<file path="config.mk">
export PLATFORM = ihp-sg13g2
export DESIGN_NAME = col_readout_arb
export DESIGN_NICKNAME = d
export VERILOG_FILES = /design/src/rtl/col_readout_arb.sv
export SDC_FILE = /design/constraint.sdc
export NUM_CORES = 1
export LEC_CHECK = 0
export BUFFER_PORTS_ARGS = -buffer_cell sg13g2_buf_2
export CORE_AREA = 18 18 472 475
export DETAILED_ROUTE_END_ITERATION = 12
export DIE_AREA = 0 0 490 493
export SLEW_MARGIN = 20
export SYNTH_ARGS = -nofsm -noshare
export SYNTH_HDL_FRONTEND = slang
export SYNTH_SLANG_ARGS = --single-unit
</file>
<file path="constraint.sdc">
create_clock -name ClkBx -period 1.5 [get_ports ClkBx]
set_input_delay 0.15 -clock ClkBx [delete_from_list [all_inputs] [get_ports ClkBx]]
set_output_delay 0.15 -clock ClkBx [all_outputs]
set_load 0.05 [all_outputs]
</file>
<file path="src/rtl/col_readout_arb.sv">
`timescale 1ns/1ps
`default_nettype none
// ============================================================================
// Module   : col_readout_arb
// Summary  : Freeze-and-scan column token arbiter feeding a small output FIFO.
//            Optional test-pattern source enabled by COL_READOUT_TEST_PATTERN_EN.
// Revision : 1.0  initial release
// ============================================================================
module col_readout_arb #(
    parameter int N_COLS     = 56,
    parameter int DATA_W     = 21,
    parameter int BCID_W     = 6,
    parameter int FIFO_DEPTH = 8,
    localparam int ADDR_W    = $clog2(N_COLS)
) (
    input  logic                       ClkBx,
    input  logic                       ResetB,
    input  logic [N_COLS-1:0]          Enable,
    input  logic [N_COLS-1:0]          TokColB,
    input  logic [N_COLS*DATA_W-1:0]   DataCol,
    output logic [N_COLS-1:0]          ReadCol,
    output logic [N_COLS-1:0]          FreezeCol,
    output logic [BCID_W-1:0]          BcidOut,
    output logic [ADDR_W+DATA_W-1:0]   DataOut,
    output logic                       DataValid,
    input  logic                       DataReady,
    output logic                       TokenOut,
`ifdef COL_READOUT_TEST_PATTERN_EN
    input  logic                       EnTestPattern,
`endif
    output logic                       Overflow
);

    localparam int                  c_word_w = ADDR_W + DATA_W;
    localparam int                  c_ptr_w  = (FIFO_DEPTH > 1) ? $clog2(FIFO_DEPTH) : 1;
    localparam logic [c_ptr_w:0]    c_depth  = (c_ptr_w+1)'(FIFO_DEPTH);
    localparam logic [N_COLS-1:0]   c_one    = {{(N_COLS-1){1'b0}}, 1'b1};

    typedef enum logic [2:0] {
        S_IDLE   = 3'd0,
        S_FREEZE = 3'd1,
        S_SCAN   = 3'd2,
        S_READ   = 3'd3,
        S_SETTLE = 3'd4
    } state_t;

    state_t                 r_state;
    logic [N_COLS-1:0]      r_read;
    logic [N_COLS-1:0]      r_freeze;
    logic [ADDR_W-1:0]      r_sel;
    logic [BCID_W-1:0]      r_bcid;

    logic [c_word_w-1:0]    r_mem [FIFO_DEPTH];
    logic [c_ptr_w-1:0]     r_wr_ptr;
    logic [c_ptr_w-1:0]     r_rd_ptr;
    logic [c_ptr_w:0]       r_count;

    logic [N_COLS-1:0]      w_pend;
    logic                   w_any_pend;
    logic [ADDR_W-1:0]      w_sel;
    logic [DATA_W-1:0]      w_sel_data;
    logic                   w_full;
    logic                   w_pop;
    logic                   w_push;
    logic                   w_tp_en;
    logic [c_word_w-1:0]    w_push_word;

    assign w_pend     = ~TokColB & Enable;
    assign w_any_pend = |w_pend;
    assign w_full     = (r_count == c_depth);
    assign DataValid  = (r_count != '0);
    assign w_pop      = DataValid & DataReady;

    // Lowest-index pending column wins the scan decision.
    always_comb begin
        w_sel = '0;
        for (int i = N_COLS - 1; i >= 0; i--) begin
            if (w_pend[i]) begin
                w_sel = ADDR_W'(i);
            end
        end
    end

    always_comb begin
        w_sel_data = '0;
        for (int i = 0; i < N_COLS; i++) begin
            if (r_sel == ADDR_W'(i)) begin
                w_sel_data = DataCol[i*DATA_W +: DATA_W];
            end
        end
    end

`ifdef COL_READOUT_TEST_PATTERN_EN
    logic [DATA_W-1:0]      r_tp_cnt;
    logic                   r_ovf;

    assign w_tp_en     = EnTestPattern;
    assign w_push_word = w_tp_en ? {{ADDR_W{1'b1}}, r_tp_cnt} : {r_sel, w_sel_data};
    assign Overflow    = r_ovf;

    always_ff @(posedge ClkBx or negedge ResetB) begin
        if (!ResetB) begin
            r_tp_cnt <= '0;
            r_ovf    <= 1'b0;
        end else if (w_tp_en) begin
            if (w_full) begin
                r_ovf <= 1'b1;
            end else begin
                r_tp_cnt <= r_tp_cnt + 1'b1;
            end
        end
    end
`else
    assign w_tp_en     = 1'b0;
    assign w_push_word = {r_sel, w_sel_data};
    assign Overflow    = 1'b0;
`endif

    // Column words land on the edge closing READ; test words whenever room exists.
    assign w_push = !w_full && (w_tp_en || (r_state == S_READ));

    always_ff @(posedge ClkBx or negedge ResetB) begin
        if (!ResetB) begin
            r_state  <= S_IDLE;
            r_read   <= '0;
            r_freeze <= '0;
            r_sel    <= '0;
        end else if (w_tp_en) begin
            r_state  <= S_IDLE;
            r_read   <= '0;
            r_freeze <= '0;
        end else begin
            r_read <= '0;
            case (r_state)
                S_IDLE: begin
                    if (w_any_pend) begin
                        r_state  <= S_FREEZE;
                        r_freeze <= Enable;
                    end
                end
                S_FREEZE: begin
                    r_state  <= S_SCAN;
                    r_freeze <= Enable;
                end
                S_SCAN: begin
                    if (!w_any_pend) begin
                        r_state  <= S_IDLE;
                        r_freeze <= '0;
                    end else begin
                        r_freeze <= Enable;
                        if (!w_full) begin
                            r_state <= S_READ;
                            r_sel   <= w_sel;
                            r_read  <= c_one << w_sel;
                        end
                    end
                end
                S_READ: begin
                    r_state  <= S_SETTLE;
                    r_freeze <= Enable;
                end
                S_SETTLE: begin
                    r_state  <= S_SCAN;
                    r_freeze <= Enable;
                end
                default: begin
                    r_state  <= S_IDLE;
                    r_freeze <= '0;
                end
            endcase
        end
    end

    always_ff @(posedge ClkBx or negedge ResetB) begin
        if (!ResetB) begin
            r_bcid <= '0;
        end else begin
            r_bcid <= r_bcid + 1'b1;
        end
    end

    always_ff @(posedge ClkBx or negedge ResetB) begin
        if (!ResetB) begin
            r_wr_ptr <= '0;
            r_rd_ptr <= '0;
            r_count  <= '0;
        end else begin
            if (w_push) begin
                r_wr_ptr <= r_wr_ptr + 1'b1;
            end
            if (w_pop) begin
                r_rd_ptr <= r_rd_ptr + 1'b1;
            end
            case ({w_push, w_pop})
                2'b10:   r_count <= r_count + 1'b1;
                2'b01:   r_count <= r_count - 1'b1;
                default: r_count <= r_count;
            endcase
        end
    end

    always_ff @(posedge ClkBx) begin
        if (w_push) begin
            r_mem[r_wr_ptr] <= w_push_word;
        end
    end

    assign ReadCol   = r_read;
    assign FreezeCol = r_freeze;
    assign BcidOut   = r_bcid;
    assign DataOut   = DataValid ? r_mem[r_rd_ptr] : '0;
    assign TokenOut  = ResetB & (w_any_pend | DataValid);

    a_read_onehot: assert property (@(posedge ClkBx) disable iff (!ResetB) $onehot0(ReadCol));
    a_count_bound: assert property (@(posedge ClkBx) disable iff (!ResetB) r_count <= c_depth);

endmodule

`default_nettype wire

</file>
* After elaboration in Yosys (flattened, before gate mapping)
Memory sizes are Yosys's and may differ from the RTL's.
Index checks and enable logic that the tools add are counted.
** Cells by class
- $add $sub $neg :: 5
- Reductions and logical operators :: 11
- Shifts and indexed selects :: 1
- Bitwise operators :: 6
- Multiplexer cells :: 126
- Equal/unequal tests :: 64
** Operator list (count)
- $mux 21 :: 56
- $mux 6 :: 56
- $mux 56 :: 5
- $pmux 56 s3 :: 1
- $eq 6x6->1 const B :: 24
- $eq 6x5->1 const B :: 16
- $and 56x56->56 :: 1
- $not 56->56 :: 1
- $reduce_or 56->1 :: 1
- $shl 1x6->56 const A :: 1
- $eq 6x4->1 const B :: 8
- $mux 27 :: 1
- $eq 6x3->1 const B :: 4
- $eq 6x2->1 const B :: 2
- $pmux 3 s4 :: 1
- $mux 3 :: 3
- $pmux 4 s2 :: 1
- $add 3x1->3 const B :: 2
- $add 6x1->6 const B :: 1
- $eq 3x2->1 const B :: 2
- $eq 6x1->1 const B :: 1
- $logic_not 6->1 :: 1
- $add 4x1->4 const B :: 1
- $eq 4x4->1 const B :: 1
- 20 further kinds :: 22
** Word-level totals
- Flip-flop bits (word level) :: 137
- Memory bits (writable) :: 216
- Output and inout bits :: 148
- Logic and storage cells :: 222
- Bits of input ports :: 1291
- Memories :: 1
** Memory list
- r_mem :: words 8, width 27, rd ports 1, clocked after memory_dff 0, wr ports 1, RTL line 53 : logic [c_word_w-1:0] r_mem [FIFO_DEPTH];

* Depth between registers and ports, before layout
Gate-level depths: netlist of run 1.
- Word-level depth :: 62
- Gate-level depth with buffers :: 14
- Gate-level depth less buffers :: 7

* Worst setup path after synthesis of run 1
Ideal clock, no wire load.
- Kind :: reg-to-output
- From :: reg r_rd_ptr[0]
- To :: out DataOut[19]
- Arrival time :: 1487 ps
- Cell stages (with the launch flop) :: 7
- Required time :: 1350 ps
- Slack :: -137 ps
- Path buffers :: 3
- Path through :: dfrbpq_1 buf_1 buf_1 buf_1 mux4_1 nand2_1 a21oi_1
** On the way
- Word-level cells in the longest chain between the ends :: 2
** RTL lines
- start: declaration :: RTL line 55 : logic [c_ptr_w-1:0] r_rd_ptr;
- start signal: assignment :: RTL line 192 : r_rd_ptr <= r_rd_ptr + 1'b1;
- $mem_v2 8x27
- $mux 27 :: RTL line 211 : assign DataOut = DataValid ? r_mem[r_rd_ptr] : '0;
- end: declaration :: RTL line 24 : output logic [ADDR_W+DATA_W-1:0] DataOut,
No other way between the ends.

* Worst setup path in the final report of run 1
- From :: reg r_sel[5]
- To :: mem r_mem[2][14] in the netlist's numbering
** On the way
- Word-level cells in the longest chain between the ends :: 57
- Elaborated cells between the ends (all ways) :: 112
- Those cells by class :: eq/ne: 55; mux: 56; reduce/logical: 1
** RTL lines
- start: declaration :: RTL line 50 : logic [ADDR_W-1:0] r_sel;
- start signal: assignment :: RTL line 153 : r_sel <= w_sel;
- $logic_not 6->1 :: RTL line 87 : if (r_sel == ADDR_W'(i)) begin
- $mux 21 (55 in series) :: RTL line 87
- $mux 21 * :: RTL line 87
- end: declaration :: RTL line 53
Mark *: on every way between the ends. The rest lies on a longest branch, timed or not.

==> results.yml, run 1 <==
status:
  status: "complete, but fails checks"
  violations: "fanout limit, setup timing"
worst_hold_path:
  hold_path_end: "FreezeCol[49]"
  worstHoldPathCells: 3
  min_from: "Enable[49]"
  hold_path.class: "in2reg"
yosys:
  ys_ff_latch: 353
  netlist_top_cells_area: "dfrbpq_1 42%, a22oi_1 17%, mux2_1 9.6%"
  yosys_warnings: 1
  ys.flop_type: "dfrbpq_1"
  synth_area_mm2: 0.04088
  synth.top_cell.area_share_pct: 42.33
  synth_cell_type_count: 36
  yosysTopAreaCell: "dfrbpq_1"
  yosysSeqAreaShare_pct: 42.33
  syn_avg_cell_area_um2: 17.41
  syn_inst: 2348
clocking:
  cts_root_buf: "buf_16"
  cts.sinks: 353
  cts_buffers: 54
  clk_pin_slew_ns: 0.03
  clockBufferDepth: 3
  h-tree-depth: 3
  cts_tree: "built"
  clk_latency_ns: 0.30
detailed_routing:
  antenna_left: 0
  wl_per_cell_um: 71.28
  dr_wl_metal4_mm: 35.01
  drc: 0
  drt_wl_total_mm: 344.6
  routed-wl-metal3_mm: 166.5
  firstDrtPassIters: 6
  drtIter0Drc: 5375
  via_per_inst: 7.242
  num_vias: 35010
  wl_metal2_mm: 126.4
cells_and_area:
  fillCellCount: 13320
  fin_nets: 6078
  syn_to_final_growth_pct: 75.39
  final_common_cell: "buf_2"
  final_cell_mix: "1,580 x buf_2, 646 x a22oi_1, 415 x buf_1"
  drive_above_1_share_pct: 47.99
  layout.cells.non_filler: 4834
floorplan:
  dieArea_mm2: 0.2416
  floorplan.initialDensity_pct: 19.87
  pin_count: 1439
  dieHeight_um: 493
  dieWidth_um: 490
  num_rows: 120
  fp.coreArea_mm2: 0.2058
  taps: 0
setup_path:
  path_cells: "nand2b_2 > buf_8 > buf_2 > nor3_2 > buf_8 > buf_8 > buf_8 > a22oi_1 > buf_8 > nand4_1 > nor4_2 > nand2_2 > buf_8 > mux2_1"
  reg2reg_slack_ns: -0.74
  r2r-start: "r_sel[5]"
  cp-start-kind: "flop"
  worstReg2RegEnd: "r_mem[2][14]"
  crit_slowest_cell: "a22oi_1"
  cp-end-kind: "flop"
  cp_common_cell: "buf_8"
  arrival_ns: 2.41
  cp_data_required_time_ns: 1.67
  crit_type: "reg2reg"
  cpPeakStageDelay_ns: 0.54
  worstRegToRegCells: 14
  cp_max_fo: 8
power:
  p_int_mw: 35.20
  power.share.clock_pct: 16.5
  switching_share_pct: 33.32
  p_switching_mw: 17.59
  p_per_area_mw_per_mm2: 736.5
  seq_power_share_pct: 34.6
  ir_drop_mv: 14.76
  power_leakage_nw: 9020
  p_comb_share_pct: 48.9
sta:
  drv_slew: 0
  max_freq_mhz: 446.0
  setup_viol_count_final: 191
  skew_ns: 0.02444
  holdWs_ns: 0.06888
  rsz0062_at_grt: "true"
  period_needed_ns: 2.242
  worst_pin_slew_ns: 0.7180
  fin_crit_sh_pct: 149.5
  fin_ws_ns: -0.7423
  relSlewSlack_pct: 71.36
  drv_fanout: 1
  hold_viol_final: 0
grt:
  antenna_found_initial: 107
  grt_first_pass_wirelength_mm: 419.1
  grt_pass1_vias: 33300
  overflow: 0
  gr-usage-all-layers_pct: 17.47
  grt_max_degree: 9
place:
  io_buffers: 1437
  place_hpwl_mm: 306.4
  dp_cells: 4561
  gp_congestion: 0.8135
run:
  maxCapViolCount: 0
==> worst max-delay path by stage <==
stage | startpoint | end | cells past startpoint | slack, ns
3_5_place_dp | r_sel[5] | r_mem[2][14] | 13 | -1.06
5_1_grt | r_sel[5] | r_mem[0][4] | 14 | -0.69
6_report | r_sel[5] | r_mem[2][14] | 14 | -0.74
2_1_floorplan | TokColB[15] | FreezeCol[15] | 12 | -0.03
4_1_cts | r_sel[5] | r_mem[4][14] | 14 | -0.63
3_3_place_gp | r_sel[1] | r_mem[6][10] | 13 | -1.06
==> stage by stage <==
step | setup WS, ns | cell area [um2] | util [%] | total power [mW] | TNS, ns
after floorplan | -0.03233 | 42600 | - | 28.99 | -1.300
final | -0.7423 | 71700 | 34.85 | 52.81 | -96.74
after global placement | -1.056 | 62820 | 30.53 | 39.06 | -186.97
after CTS | -0.6302 | 68710 | 33.39 | 50.09 | -85.49
after detailed placement | -1.061 | 62820 | 30.53 | 39.38 | -182.23
after global routing | -0.6894 | 71690 | 34.84 | 54.38 | -104.85
==> Yosys cell counts (3+ instances only) <==
cell,count
or2_1,11
mux4_1,54
buf_4,44
a221oi_1,10
nor4_1,28
nor2b_1,41
dfrbpq_1,353
nand4_1,161
and4_1,8
buf_2,164
or4_1,3
buf_16,4
nor3_1,124
inv_1,68
nand3_1,13
nor2_1,20
a21oi_1,49
nand2_1,79
nor4_2,7
xnor2_1,10
mux2_1,217
a21o_1,7
buf_1,65
nand2b_1,77
xor2_1,4
a22oi_1,646
and2_1,16
nor3_2,20
o21ai_1,26
and3_1,4
buf_8,8
==> state kept, by name, summed over array words and instances, names as in the netlist <==
signal / cells
r_wr_ptr: 3
ReadCol: 56
BcidOut: 6
r_mem: 216
r_rd_ptr: 3
r_count: 4
FreezeCol: 56
r_sel: 6
r_state: 3
==> power by group through the flow <==
stage	combinational [mW]	sequential (mW)	clock, mW
final	25.8	18.3	8.72
after global routing	26.9	18.4	9.05
after CTS	23.2	18.2	8.68
after detailed placement	21.1	18.3	0
after global placement	20.9	18.1	0
after floorplan	10.7	18.3	0
==> area by class of cell <==
class	count	area, um2	area share, %
repair buffers	2453	28370	39.56
multi-input cells	1640	21220	29.59
flip-flops and latches	353	17310	24.14
clock buffers	58	2609	3.639
tie cells	217	1575	2.196
inverters	68	370.1	0.5162
diodes	43	234.1	0.3264
clock inverters	2	14.52	0.02024
==> kinds of logic after synthesis <==
kind of cell	count (synthesis)	synth area share (%)
AOI/OAI and AO/OA	738	19.39
xor gates and xnor gates	14	0.4974
buffers and inverters	353	8.171
DFF	353	42.33
muxes	271	14.67
other	2	0.03553
and+or+nand+nor	617	14.91
==> critical path: cells and delay by family, from the launching register on <==
| kind | cells | cell delay, ns |
|---|---|---|
| AO/OA/AOI/OAI | 1 | 0.54 |
| AND/OR/NAND/NOR | 5 | 0.55 |
| flip-flops | 1 | 0.20 |
| multiplexers | 1 | 0.12 |
| buffers and inverters | 7 | 0.69 |
==> metal layers <==
| layer | part of all wire, % | GRT usage, % |
|---|---|---|
| Metal2 | 37 | 32.20 |
| Metal3 | 48 | 31.08 |
| Metal4 | 10 | 3.763 |
| Metal5 | 4.8 | 2.849 |
==> what timing repair did <==
item | in CTS | in global routing
gates resized for setup | 301 | 299
endpoints found under the hold margin | 1 | 0
setup buffers | 111 | 80
hold buffers | 1 | 0
pin swaps | 201 | 197
setup endpoints to repair | 271 | 353
Power figures use the tool's default switching activity.
==> inputs of run 2 (changes only) <==
Settings changed: ABC_AREA set to 1, CORE_AREA 18 18 472 475 to 18 18 478 481, DIE_AREA 0 0 490 493 to 0 0 496 499.
==> results.yml, run 2 <==
sta:
  max_freq_mhz: 345.8
  holdWs_ns: 0.06251
  hold_viol_final: 0
  skew_ns: 0.02030
  drv_fanout: 0
  period_needed_ns: 2.891
  fin_crit_sh_pct: 192.8
  drv_slew: 0
  relSlewSlack_pct: 82.53
  fin_ws_ns: -1.391
  worst_pin_slew_ns: 0.4381
  setup_viol_count_final: 249
  rsz0062_at_grt: "true"
cells_and_area:
  regMostFlops: "r_mem"
  largest_reg_flops: 216
  utilization_pct: 36.15
  final_common_cell: "buf_2"
  fin_nets: 6905
  final_cell_mix: "1,585 x buf_2, 454 x buf_1, 429 x a22oi_1"
  syn_to_final_growth_pct: 82.67
  drive_above_1_share_pct: 48.39
detailed_routing:
  drt_wl_total_mm: 312.0
  antenna_left: 0
  firstDrtPassIters: 7
  wl_per_cell_um: 55.35
  num_vias: 37200
  via_per_inst: 6.600
  drc: 0
  drtIter0Drc: 4941
yosys:
  synth.most_common_cell: "a22oi_1"
  yosysSeqAreaShare_pct: 41.26
  yosys_warnings: 1
  yosysTopAreaCell: "dfrbpq_1"
  ys.flop_type: "dfrbpq_1"
  netlist_top_cells_area: "dfrbpq_1 41%, a22oi_1 11%, nand2_1 6.4%"
  syn_avg_cell_area_um2: 13.66
  synth.top_cell.area_share_pct: 41.26
  ys_ff_latch: 353
  syn_inst: 3070
  synth_area_mm2: 0.04193
  synthTopCellsByCount: "429 x a22oi_1, 371 x nand2_1, 353 x dfrbpq_1"
  synth_cell_type_count: 37
setup_path:
  cp-end-kind: "flop"
  reg2reg_slack_ns: -0.76
  arrival_ns: 3.04
  cp_common_cell: "nand2_2"
  crit_family: "simple AND/OR/NAND/NOR gates"
  crit_type: "in2reg"
  cp-start-kind: "input port"
  cpPeakStageDelay_ns: 0.16
  cp_num_buf_inv: 4
  crit_slowest_cell: "nand4_1"
  cp_max_fo: 5
  cp_data_required_time_ns: 1.65
floorplan:
  pin_count: 1439
  fp.coreArea_mm2: 0.2118
  dieArea_mm2: 0.2475
  dieWidth_um: 496
  num_rows: 122
  dieHeight_um: 499
  taps: 0
  floorplan.initialDensity_pct: 19.79
power:
  ir_drop_mv: 14.41
  power_leakage_nw: 9134
  p_per_area_mw_per_mm2: 756.6
  power.total_mw: 57.94
clocking:
  cts_hold_buf: 0
  clk_pin_slew_ns: 0.02
  cts_root_buf: "buf_16"
  clk_latency_ns: 0.29
  cts.sinks: 353
  cts_buffers: 54
  cts_tree: "built"
  clockBufferDepth: 3
  h-tree-depth: 3
grt:
  grt_max_degree: 9
  antenna_found_initial: 33
  gr-usage-all-layers_pct: 15.34
  grt_pass1_vias: 35690
  overflow: 0
  grt_first_pass_wirelength_mm: 389.4
status:
  status: "complete, but fails checks"
  violations: "setup timing"
run:
  maxCapViolCount: 0
place:
  gp_congestion: 0.7958
  place_hpwl_mm: 276.2
  pre_cts_slack_ns: -1.597
  io_buffers: 1437
worst_hold_path:
  hold_path.class: "in2reg"
-- run 2: worst paths after layout --
kind,startpoint,endpoint,cells after the start
setup / recovery,TokColB[54],ReadCol[16],62
hold / removal,Enable[7],FreezeCol[7],3
setup reg to reg,r_sel[0],r_mem[3][0],17
hold reg to reg,r_mem[3][23],r_mem[3][23],2
max in group asynchronous,ResetB,ReadCol[47],4
min in group asynchronous,ResetB,FreezeCol[20],2
-- run 2: logic make-up after synthesis --
kind of cell / count (synthesis) / share of synthesized area, %
and+or+nand+nor: 1290 / 27.77
AOI/OAI and AO/OA: 920 / 22.17
buffers and inverters: 474 / 7.533
other: 2 / 0.03463
muxes: 18 / 0.7793
DFF: 353 / 41.26
xor gates and xnor gates: 13 / 0.4503
-- run 2: area by class of cell --
cell class	count	area, um2
Antenna cell	20	108.9
Clock buffer	58	2631
Clock inverter	1	5.443
Fill cell	13760	135300
Inverter	206	1375
Multi-Input combinational cell	2241	23460
Sequential cell	353	17310
Tie cell	217	1575
Timing Repair Buffer	2541	30130
-- run 2: layer usage --
metal,global-route usage [%],up-vias,wire length [um]
Metal4,2.711,699,32300
Metal1,-,16160,-
Metal3,26.47,3230,146200
Metal5,2.930,-,17080
Metal2,29.35,17120,116400
-- run 2: through the flow --
| step | cell area [um2] | cells | TNS (ns) |
|---|---|---|---|
| detailed placement | 66950 | 5401 | -273.06 |
| finish | 76590 | 5637 | -187.81 |
| global route | 76570 | 5635 | -206.39 |
| global placement | 66950 | 5401 | -268.72 |
| floorplan | 44010 | 3285 | -62.98 |
| CTS | 74180 | 5557 | -172.08 |
-- run 2: worst min-delay path, cell delays in order --
cell     delay [ns]
buf_2          0.07
nand3_1        0.04
o21ai_1        0.04
-- run 2: report_power, final --
part           switching (mW)  internal [mW]
logic                    16.3           14.4
clock network            2.92           5.62
registers                1.34           17.3
total                    20.5           37.4
-- run 2: repair_timing --
item,in CTS,in global routing
setup buffers,115,80
endpoints found under the hold margin,0,0
pin swaps,216,227
resized for setup,597,281
setup endpoints to repair,316,352
